===== src/rtl/multi_blink_timer.sv =====
// Multi-channel blink timer: per-channel off / solid / blink / one-shot LED modes with tick strobes.
// Optional shared prescaler enabled by defining MULTI_BLINK_PRESCALE_EN.
module multi_blink_timer #(
    parameter int NCH      = 4,
    parameter int W        = 27,
    parameter int PRESCALE = 1000
) (
    input  logic               clk,
    input  logic               rst,
    input  logic [NCH*W-1:0]   period,
    input  logic [2*NCH-1:0]   mode,
    output logic [NCH-1:0]     led,
    output logic [NCH-1:0]     tick
);

    localparam logic [1:0] MODE_OFF   = 2'b00;
    localparam logic [1:0] MODE_SOLID = 2'b01;
    localparam logic [1:0] MODE_BLINK = 2'b10;

    logic adv;

`ifdef MULTI_BLINK_PRESCALE_EN
    localparam int PW = (PRESCALE > 1) ? $clog2(PRESCALE) : 1;

    logic [PW-1:0] pre_reg;

    assign adv = (pre_reg == PW'(PRESCALE - 1));

    always_ff @(posedge clk) begin
        if (rst) begin
            pre_reg <= '0;
        end else if (adv) begin
            pre_reg <= '0;
        end else begin
            pre_reg <= pre_reg + PW'(1);
        end
    end
`else
    assign adv = 1'b1;
`endif

    generate
        for (genvar gi = 0; gi < NCH; gi++) begin : g_ch
            logic [W-1:0] p_val;
            logic [1:0]   m_val;
            logic [W-1:0] cnt_reg, cnt_next;
            logic [1:0]   mode_reg, mode_next;
            logic         done_reg, done_next;
            logic         led_reg, led_next;
            logic         tick_reg, tick_next;

            assign p_val = period[gi*W +: W];
            assign m_val = mode[2*gi +: 2];

            always_comb begin
                cnt_next  = cnt_reg;
                mode_next = mode_reg;
                done_next = done_reg;
                led_next  = led_reg;
                tick_next = 1'b0;
                if (m_val != mode_reg) begin
                    // Mode change wins over any period end on the same cycle.
                    cnt_next  = '0;
                    done_next = 1'b0;
                    led_next  = m_val[0];
                    mode_next = m_val;
                end else begin
                    case (mode_reg)
                        MODE_OFF: begin
                            cnt_next = '0;
                            led_next = 1'b0;
                        end
                        MODE_SOLID: begin
                            cnt_next = '0;
                            led_next = 1'b1;
                        end
                        MODE_BLINK: begin
                            if (adv) begin
                                // >= so a lowered period ends promptly instead of wrapping.
                                if (cnt_reg >= p_val) begin
                                    cnt_next  = '0;
                                    tick_next = 1'b1;
                                    led_next  = ~led_reg;
                                end else begin
                                    cnt_next = cnt_reg + W'(1);
                                end
                            end
                        end
                        default: begin
                            if (done_reg) begin
                                led_next = 1'b0;
                            end else begin
                                led_next = 1'b1;
                                if (adv) begin
                                    if (cnt_reg >= p_val) begin
                                        cnt_next  = '0;
                                        tick_next = 1'b1;
                                        led_next  = 1'b0;
                                        done_next = 1'b1;
                                    end else begin
                                        cnt_next = cnt_reg + W'(1);
                                    end
                                end
                            end
                        end
                    endcase
                end
            end

            always_ff @(posedge clk) begin
                if (rst) begin
                    cnt_reg  <= '0;
                    mode_reg <= MODE_OFF;
                    done_reg <= 1'b0;
                    led_reg  <= 1'b0;
                    tick_reg <= 1'b0;
                end else begin
                    cnt_reg  <= cnt_next;
                    mode_reg <= mode_next;
                    done_reg <= done_next;
                    led_reg  <= led_next;
                    tick_reg <= tick_next;
                end
            end

            assign led[gi]  = led_reg;
            assign tick[gi] = tick_reg;
        end
    endgenerate

endmodule


===== config.mk =====
export PLATFORM = asap7
export DESIGN_NAME = multi_blink_timer
export DESIGN_NICKNAME = d
export VERILOG_FILES = /design/src/rtl/multi_blink_timer.sv
export SDC_FILE = /design/constraint.sdc
export NUM_CORES = 1
export LEC_CHECK = 0
export BUFFER_PORTS_ARGS = -buffer_cell BUFx4_ASAP7_75t_R
export CORE_MARGIN = 2
export CORE_UTILIZATION = 35
export CORNER = BC
export DETAILED_ROUTE_END_ITERATION = 16
export GPL_TIMING_DRIVEN = 0
export PLACE_DENSITY = 0.6
export SETUP_SLACK_MARGIN = 20.0
export SLEW_MARGIN = 20
export SYNTH_ARGS = -nofsm -noshare
export SYNTH_HDL_FRONTEND = slang
export SYNTH_SLANG_ARGS = --single-unit

===== constraint.sdc =====
# times in ps, capacitances in fF
create_clock -name clk -period 362 [get_ports clk]
set_input_delay 36.2 -clock clk [delete_from_list [all_inputs] [get_ports clk]]
set_output_delay 36.2 -clock clk [all_outputs]
set_load 1 [all_outputs]

Word level (Yosys, flattened, before mapping)
Cells that the tools add are included.
- memories kept: 0
- input bits: 118
- register bits after elaboration: 128
- output and inout port bits: 8
- bits in writable memories: 0
- ROM bits: 0
- bits in latches: 0
- logic and storage cells: 116
- reductions and logical operators: 16
- bitwise operators: 4
- equality and inequality tests: 20
- mux-type cells: 48
- multipliers: 0
- magnitude comparators: 4
- add/subtract/negate cells: 4
- shifts and indexed selects: 0
- divide/modulo/power cells: 0
- operators with widths (operator ; count):
    27-bit 2-to-1 mux ; 8
    27-bit one-hot mux with 2 select lines ; 4
    27-bit by 1-bit adder with 27-bit output (second input constant) ; 4
    27-bit greater-or-equal comparator ; 4
    1-bit 2-to-1 mux ; 28
    2-bit OR reduction ; 8
    3-bit by 2-bit != test with 1-bit output (second input constant) ; 4
    3-bit != test (second input constant) ; 4
    1-bit one-hot mux with 3 select lines ; 4
    3-bit OR reduction ; 4
    2-bit by 1-bit equality test with 1-bit output (second input constant) ; 4
    2-bit equality test (second input constant) ; 4
    2-bit zero test ; 4
    2-bit != test ; 4
    1-bit one-hot mux with 2 select lines ; 4
    1-bit NOT ; 4

Depth between registers and ports, before layout
Gate-level depths: netlist of the first run.
- depth in word-level cells: 5
- depth in mapped cells: 11
- depth with buffers taken out: 8

Worst setup path before layout of the first run
Ideal clock, no wire load.
- path kind: flip-flop to flip-flop
- start point: register g_ch[3].cnt_reg[0]
- end point: register g_ch[3].cnt_reg[25]
- cell stages (with the launch flop): 11
- setup time: 14.9 ps
- setup slack: 32.3 ps
- period minus slack after synthesis: 329.7 ps
- path buffers: 2
- required time: 347.1 ps
- data arrival time: 314.8 ps
- path through: DFFHQNx1 -> OR3x1 -> OR5x1 -> OR4x1 -> BUFx3 -> OR5x1 -> BUFx3 -> OR3x1 -> OR3x1 -> XOR2x2 -> AND2x4
- cells in the longest elaborated chain, start to end: 4
- elaborated cells on any way between the ends: 5
- those cells by class: add/sub: 1; order compare: 1; mux: 3
- RTL lines (element ; RTL line ; source):
    start: declaration ; 46 ; logic [W-1:0] cnt_reg, cnt_next;
    start signal: assignment ; 118 ; cnt_reg <= cnt_next;
    27-bit by 1-bit adder with 27-bit output / 27-bit greater-or-equal comparator (equally long branches) ; - ;
    27-bit 2-to-1 mux (*) ; 80, 95 ;
    27-bit 2-to-1 mux ; 90 ; if (done_reg) begin
    27-bit one-hot mux with 2 select lines (*) ; 68 ; case (mode_reg)
Every way passes the cells marked *; elsewhere a longest branch is shown, timed or not. The select of a mux whose other input is x is not followed.
A chain may end at the register's enable or synchronous reset.

Worst setup path in the final report of the first run
- start point: register g_ch[3].cnt_reg[1]
- end point: register g_ch[3].cnt_reg[25]
Same word-level chain as after synthesis.

==> results of run 1 <==
-- what timing repair did --
| item | 4_1_cts | 5_1_grt |
|---|---|---|
| endpoints found under the setup margin | 2 | 2 |
| pin swaps | 2 | 2 |
| hold buffers | 8 | 0 |
| setup buffers | 2 | 4 |
| gates resized for setup | 1 | 1 |
| endpoints found under the hold margin | 8 | 0 |
-- how the worst min path moves through the flow --
stage                                                  end                          start  cells after the start  slack, ps
final                     g_ch[3].mode_reg[1]$_SDFFE_PP0P_                        mode[7]                      3          7
after global routing      g_ch[2].mode_reg[1]$_SDFFE_PP0P_                        mode[5]                      3          3
after CTS                 g_ch[3].mode_reg[1]$_SDFFE_PP0P_                        mode[7]                      3          3
after detailed placement     g_ch[1].done_reg$_SDFFE_PP0N_  g_ch[1].done_reg$_SDFFE_PP0N_                      1         46
after global placement       g_ch[1].done_reg$_SDFFE_PP0N_  g_ch[1].done_reg$_SDFFE_PP0N_                      1         44
after floorplan           g_ch[0].mode_reg[1]$_SDFFE_PP0P_                        mode[1]                      1         39
-- worst register-to-register path, stage delays in order (launching register included) --
cell and delay, ps:
DFFHQNx1 47, OR3x2 35, OR5x1 39, OR4x1 28, BUFx3 19, OR5x1 34, BUFx3 19, OR3x1 31
OR3x1 30, XOR2x2 28, AND2x4 13
-- synth_stat cells (5+ instances only) --
cell type  count
AND4x1        10
INVx1         27
AND2x2        77
OR5x1         30
AOI21x1        7
OA21x2        19
MAJx2         20
NOR2x1        24
OA22x2        28
OA211x2       13
OR3x1         58
BUFx2         39
OAI21x1       30
OAI22x1        8
AOI211x1       5
OR4x1         26
AND3x1        70
AO221x1        8
XNOR2x2       58
NAND2x1       66
DFFHQNx1     128
AO21x1        16
OR2x2         60
XOR2x2        49
-- cells by family after synthesis --
family	after synthesis	share of synthesized area
and+or+nand+nor	430	0.333
AOI/OAI and AO/OA	143	0.149
DFF	128	0.311
xor gates and xnor gates	107	0.143
buffers and inverters	75	0.0418
adders and majority gates	20	0.0219
-- power by group through the flow --
stage | Clock (mW) | Combinational, mW | Sequential, mW
6_report | 0.626 | 0.146 | 0.540
2_1_floorplan | 0 | 0.0773 | 0.556
4_1_cts | 0.635 | 0.147 | 0.540
3_5_place_dp | 0 | 0.145 | 0.557
3_3_place_gp | 0 | 0.144 | 0.557
5_1_grt | 0.654 | 0.153 | 0.540
-- metrics by stage --
stage | cell area (um2) | total power, mW
global route | 143 | 1.35
finish | 143 | 1.31
global placement | 137 | 0.701
CTS | 143 | 1.32
floorplan | 120 | 0.634
detailed placement | 137 | 0.701
-- metal layers --
layer | global-route usage | up-vias | part of all wire
M1 | - | 3504 | -
M2 | 0.123 | 4427 | 0.42
M3 | 0.108 | 283 | 0.47
M4 | 0.0213 | 89 | 0.069
M5 | 0.0218 | 2 | 0.048
M6 | 0 | 0 | 0
M7 | 0 | - | 0
-- area by class of cell --
class | count | area [um2] | area share
plain buffers | 48 | 3.83 | 0.0268
clock buffers | 26 | 5.04 | 0.0352
clock inverters | 6 | 0.467 | 0.00326
inverters | 27 | 1.18 | 0.00825
multi-input cells | 700 | 77.7 | 0.542
flip-flops and latches | 128 | 37.3 | 0.261
well taps | 134 | 3.91 | 0.0273
repair buffers | 138 | 13.8 | 0.0961
==> results.cfg, run 1 <==
[logic_synthesis]
syn-num-nets = 1021
ys_types = 39
avgSynthCellArea_um2 = 0.133
synth-main-ff-cell = DFFHQNx1
yosys.area.top_type = DFFHQNx1
synth.ff_latch_count = 128
synthCells = 903
ys_warn_count = 1
synth_top_area_share = 0.311
synth_seq_area_share = 0.311
synthArstFlopShare = 0
synthesis.area_um2 = 120
ys_top_cells_by_area = DFFHQNx1 (31%), XNOR2x2 (7.8%), XOR2x2 (6.5%), AND2x2 (5.6%), AND3x1 (5.1%)

[sta]
finalSetupTns_ps = 0
finalCritPeriodShare = 0.917
maxSlewHeadroom = 0.836
finalCriticalPeriod_ps = 332
rsz0062_at_grt = false
fmax_mhz = 3010
tightest_slew_ps = 52.3
clock_skew_ps = 4.31
fin_ws_ps = 29.9
maxSlewViolCount = 0
hold_ws_ps = 6.57
hold_viol = 0
setup_viol = 0

[floorplanning]
core_um2 = 333
chipHeight_um = 22.5
ios = 126
die_area_um2 = 507
initial_core_util = 0.360
die_x_um = 22.5
num_rows = 67

[critical_path]
regToRegEndpoint = g_ch[3].cnt_reg[25]$_SDFFE_PP0P_
path_max_fanout = 8
cp.depth = 10
worstSetupEndpoint = g_ch[3].cnt_reg[25]$_SDFFE_PP0P_
crit_slowest_cell = DFFHQNx1
crit_type = register to register
r2r_setup_slack_ps = 30
start_kind = register
crit_buf_inv = 2
arrival_ps = 387
cp.required_ps = 416
cp-startpoint = g_ch[3].cnt_reg[1]$_SDFFE_PP0P_
end_kind = register
worstReg2RegStart = g_ch[3].cnt_reg[1]$_SDFFE_PP0P_
reg2reg_depth = 10
critPathTopFamily = simple AND/OR/NAND/NOR gates
cp_slowest_stage_delay_ps = 47
crit_chain = OR3x2 > OR5x1 > OR4x1 > BUFx3 > OR5x1 > BUFx3 > OR3x1 > OR3x1 > XOR2x2 > AND2x4

[global_route]
grt_pass1_vias = 7825
grt_pass1_wl_um = 3780
track_usage = 0.0560
grt_max_degree = 17
grt_overflow = 0

[pwr]
ir_drop_mv = 3.31
cell_internal_pwr_mw = 1.02
seq_power_share = 0.411
leakagePower_nw = 100
p_clk_frac = 0.477
combinationalPowerShare = 0.112
power.switching_mw = 0.291
power_density_mw_per_mm2 = 9170
switching_share = 0.222

[route]
drt-total-wl_um = 2340
route.m4.wl_um = 162
drtPass1Iterations = 3
ant_nets = 0
wl_m2_um = 976
viasPerCell = 6.88
drt_iter0_markers = 189
vias = 8305
wl_m3_um = 1090
post_drt_wl_per_cell_um = 1.94
route.detailed.drc = 0

[cts]
cts_tree = done
root_buffer = BUFx4
clk_pin_slew_ps = 11
cts.sinks = 128
numCtsBuffers = 17
clockBufferDepth = 2
clock_latency_ps = 63
h-tree-depth = 4

[placed_design]
place_ws_ps = 15.7
dp_hpwl_um = 1850
routabilityCongestion = 0.552
place.port_buffers = 124
placed_cells = 1161

[flow_run]
drv_cap = 0

[layout]
layout_common_cells = DFFHQNx1 (127), BUFx4 (125), AND2x2 (77)
layout_commonest_cell = DFFHQNx1
largest_register_ffs = 108
drive_gt1_frac = 0.516
n_antenna_cell = 0
final_util = 0.430
final_cell_count_no_fill = 1207
nNetsFinal = 1178
nFillCells = 1652
syn2layout_area_growth_pct = 19.3

[outcome]
status = finished clean

[hold_path]
hp-class = input pin to register
Power figures use the tool's default switching activity.
==> run 2: changes to the inputs <==
- CORE_MARGIN: 2 -> unset
- PLACE_DENSITY: 0.6 -> 0.61
- clock period: 362 -> 400 ps (I/O delays scaled with it)
==> run 2 against run 1 <==
First-iteration DRC count fell by 14%. Flip-flop and latch count did not move. Final cell count decreased by 0.50%. Sequential share of layout area up 0.13 points. Via count about the same. Combinational power decreased by 9.6%. Critical path depth fell by 2. Clock-buffer cell count increased by 2. Register-to-register slack gained 26 ps. Routed wire length decreased by 7.2%.
==> results.cfg, run 2 (synthesized netlist as in run 1, its figures left out) <==
[outcome]
status = finished clean

[critical_path]
arrival_ps = 399
reg2reg_depth = 8
start_kind = register
cp.required_ps = 455
path_max_fanout = 6
end_kind = register
crit_type = register to register

[pwr]
ir_drop_mv = 2.94
leakagePower_nw = 98.8
power_density_mw_per_mm2 = 8170

[floorplanning]
ios = 126
die_x_um = 20.5
chipHeight_um = 20.5
initial_core_util = 0.354
core_um2 = 339
num_rows = 68
die_area_um2 = 421

[route]
ant_nets = 0
viasPerCell = 6.91
drtPass1Iterations = 4
route.detailed.drc = 0
vias = 8297
drt_iter0_markers = 162
post_drt_wl_per_cell_um = 1.81
drt-total-wl_um = 2170

[layout]
drive_gt1_frac = 0.511
n_antenna_cell = 0
layout_common_cells = DFFHQNx1 (128), BUFx4 (125), AND2x2 (77)
syn2layout_area_growth_pct = 18.7
largest_register_ffs = 108
layout_commonest_cell = DFFHQNx1
nNetsFinal = 1172
final_area_um2 = 142
nFillCells = 1659

[cts]
h-tree-depth = 4
postCtsSetupBuffers = 0
clock_latency_ps = 63
numCtsBuffers = 17
clk_pin_slew_ps = 12
cts_tree = done
root_buffer = BUFx4
clockBufferDepth = 2
post_cts_resized = 0
cts.sinks = 128

[sta]
rsz0062_at_grt = false
hold_viol = 0
maxSlewViolCount = 0
setup_viol = 0
maxSlewHeadroom = 0.833
fmax_mhz = 2910
finalCritPeriodShare = 0.860
finalCriticalPeriod_ps = 344
tightest_slew_ps = 53.3
clock_skew_ps = 4.21
finalSetupTns_ps = 0

[global_route]
track_usage = 0.0646
grt_pass1_vias = 7921
grt_pass1_wl_um = 3520
grt_max_degree = 17
grt_overflow = 0

[placed_design]
routabilityCongestion = 0.544
dp_hpwl_um = 1710
dpl_cell_area_um2 = 137
place.port_buffers = 124

[hold_path]
hp-class = input pin to register
hold_depth = 3

[flow_run]
drv_cap = 0
[run 2: stage by stage]
stage	instances	utilization	hold slack [ps]	power, mW	setup slack [ps]
finish	1201	0.420	10.6	1.16	56.1
global route	1201	0.420	6.01	1.20	46.5
CTS	1201	0.420	6.27	1.18	55.9
detailed placement	1163	0.403	44.6	0.634	51.6
global placement	1163	0.403	44.3	0.634	51.2
floorplan	903	-	42.6	0.573	70.3
[run 2: power by group]
group          internal (mW)  switching, mW  total (mW)  leakage (nW)
logic                 0.0830         0.0488       0.132          72.9
clock network          0.349          0.194       0.543          4.84
registers              0.487        0.00209       0.489          21.1
total                  0.919          0.244        1.16          98.8
[run 2: metal layers]
layer	global-route usage	routed length (um)
M7	0	0
M2	0.150	947
M3	0.121	1000
M5	0.0246	94
M6	0	0
M4	0.0215	127
[run 2: layout make-up]
type / instances / area, um2 / area share
plain buffers: 48 / 3.83 / 0.0269
clock buffers: 28 / 5.10 / 0.0358
clock inverters: 2 / 0.146 / 0.00102
inverters: 27 / 1.18 / 0.00829
multi-input cells: 700 / 77.7 / 0.545
flip-flops and latches: 128 / 37.3 / 0.262
well taps: 136 / 3.97 / 0.0278
repair buffers: 132 / 13.2 / 0.0929
[run 2: worst paths after layout]
kind / from / end / slack (ps)
setup / recovery: g_ch[0].cnt_reg[0]$_SDFFE_PP0P_ / g_ch[0].cnt_reg[25]$_SDFFE_PP0P_ / 56
hold / removal: mode[1] / g_ch[0].mode_reg[1]$_SDFFE_PP0P_ / 11
setup reg to reg: g_ch[0].cnt_reg[0]$_SDFFE_PP0P_ / g_ch[0].cnt_reg[25]$_SDFFE_PP0P_ / 56
hold reg to reg: g_ch[1].done_reg$_SDFFE_PP0N_ / g_ch[1].done_reg$_SDFFE_PP0N_ / 44
[run 2: timing repair]
item,in CTS,in global routing
setup endpoints to repair,0,0
hold buffers,8,0
endpoints found under the hold margin,8,0
[run 2: worst max-delay path: stages (launching register included)]
cell and delay (ps):
DFFHQNx1 49, OR3x1 30, OR5x1 47, OR5x1 48
OR4x1 40, OR5x1 46, OR3x1 31, XOR2x2 28
AND2x4 13
==> run 3: changes to the inputs <==
- CORE_MARGIN: unset -> 3
- CORE_UTILIZATION: 35 -> 37
- PLACE_DENSITY: 0.61 -> 0.63
==> run 3 against run 2 <==
First-iteration DRC count fell by 4.3%. Routed wire length rose by 12%. Critical endpoint is now g_ch[3].cnt_reg[25]$_SDFFE_PP0P_. Largest cell class unchanged. Clock-buffer cell count did not move. Core utilization rose by 3.4 points. Global-route usage fell by 1.3 points.
==> results.cfg, run 3 (synthesized netlist as in run 1, its figures left out) <==
[outcome]
status = finished clean

[critical_path]
cp.required_ps = 456
crit_type = register to register
arrival_ps = 399
path_max_fanout = 8
start_kind = register
end_kind = register

[cts]
clockBufferDepth = 2
cts.sinks = 128
h-tree-depth = 4
root_buffer = BUFx4
clk_pin_slew_ps = 11
clock_latency_ps = 64
cts_tree = done
numCtsBuffers = 17

[floorplanning]
num_rows = 65
chipHeight_um = 24.0
core_um2 = 316
die_x_um = 24.0
ios = 126
initial_core_util = 0.380
die_area_um2 = 576

[route]
wl_m2_um = 1000
vias = 8309
post_drt_wl_per_cell_um = 2.03
drt_iter0_markers = 155
ant_nets = 0
drt-total-wl_um = 2430
drtPass1Iterations = 4
wl_m3_um = 1040
viasPerCell = 6.94
route.detailed.drc = 0
route.m4.wl_um = 213
highest_layer = M5

[pwr]
p_total_mw = 1.24
power_density_mw_per_mm2 = 8680
ir_drop_mv = 3.63
leakagePower_nw = 99.8

[sta]
finalCriticalPeriod_ps = 343
tightest_slew_ps = 51.6
finalSetupTns_ps = 0
finalCritPeriodShare = 0.858
fmax_mhz = 2910
setup_viol = 0
hold_viol = 0
maxSlewHeadroom = 0.839
rsz0062_at_grt = false
clock_skew_ps = 4.03
maxSlewViolCount = 0

[placed_design]
dp_hpwl_um = 1980
routabilityCongestion = 0.552
place.port_buffers = 124

[global_route]
grt_max_degree = 17
grt_overflow = 0
grt_pass1_wl_um = 3860
track_usage = 0.0513
grt_pass1_vias = 7902

[layout]
n_antenna_cell = 0
syn2layout_area_growth_pct = 19.3
largest_register_ffs = 108
drive_gt1_frac = 0.512
multi_input_area_um2 = 77.7
layout_common_cells = DFFHQNx1 (128), BUFx4 (125), AND2x2 (77)
layout_commonest_cell = DFFHQNx1
nFillCells = 1597
nNetsFinal = 1172
ff_latch_area_um2 = 37.3

[hold_path]
hp-class = input pin to register

[flow_run]
drv_cap = 0
run 3: cell types whose count changed in the layout (fill, tap and decap cells not counted):
| cell | previous run | this run |
|---|---|---|
| BUFx12 | 5 | 3 |
| BUFx2 | 50 | 49 |
| BUFx24 | 0 | 3 |
| INVx3 | 2 | 4 |
run 3: cell type report:
class | count | share of cell area
multi-input cells | 700 | 0.542
plain buffers | 48 | 0.0268
inverters | 27 | 0.00825
well taps | 130 | 0.0265
repair buffers | 132 | 0.0925
flip-flops and latches | 128 | 0.261
clock inverters | 4 | 0.00204
clock buffers | 28 | 0.0410
run 3: metrics by stage:
stage / setup WS, ps / utilization / cells / hold slack, ps / instance area (um2)
after global placement: 54.8 / 0.432 / 1157 / 43.9 / 136
after global routing: 47.6 / 0.454 / 1197 / 5.60 / 143
final: 56.8 / 0.454 / 1197 / 9.82 / 143
after CTS: 56.4 / 0.454 / 1197 / 6.49 / 143
after floorplan: 70.3 / - / 903 / 42.6 / 120
after detailed placement: 53.4 / 0.432 / 1157 / 44.1 / 136
run 3: routing by layer:
layer,global-route usage,up-vias
M3,0.0901,310
M1,-,3492
M6,0,0
M4,0.0270,97
M7,0,-
M5,0.0256,0
M2,0.110,4410
run 3: path summary, 6_finish.rpt:
check	slack, ps	depth (start not counted)	to	from
max	57	10	g_ch[3].cnt_reg[25]$_SDFFE_PP0P_	g_ch[3].cnt_reg[0]$_SDFFE_PP0P_
min	10	3	g_ch[2].mode_reg[1]$_SDFFE_PP0P_	mode[5]
max reg2reg	57	10	g_ch[3].cnt_reg[25]$_SDFFE_PP0P_	g_ch[3].cnt_reg[0]$_SDFFE_PP0P_
min reg2reg	44	1	g_ch[1].done_reg$_SDFFE_PP0N_	g_ch[1].done_reg$_SDFFE_PP0N_
run 3: what timing repair did:
action / 4_1_cts / 5_1_grt
hold buffers: 8 / 0
hold endpoints to repair: 8 / 0
setup endpoints to repair: 0 / 0
gates resized for setup: 0 / 0
setup buffers: 0 / 0
run 3: report_power, final:
| group | switching (mW) | total (mW) | internal, mW |
|---|---|---|---|
| clock network | 0.207 | 0.622 | 0.415 |
| logic | 0.0489 | 0.132 | 0.0830 |
| registers | 0.00207 | 0.489 | 0.487 |
run 3: worst max-delay path, cell delays in order, from the launching register on:
cell and delay (ps):
DFFHQNx1 49, OR3x1 35, OR5x1 47, OR4x1 30, BUFx3 19, OR5x1 33
BUFx3 19, OR3x1 29, OR3x1 30, XOR2x2 28, AND2x4 13
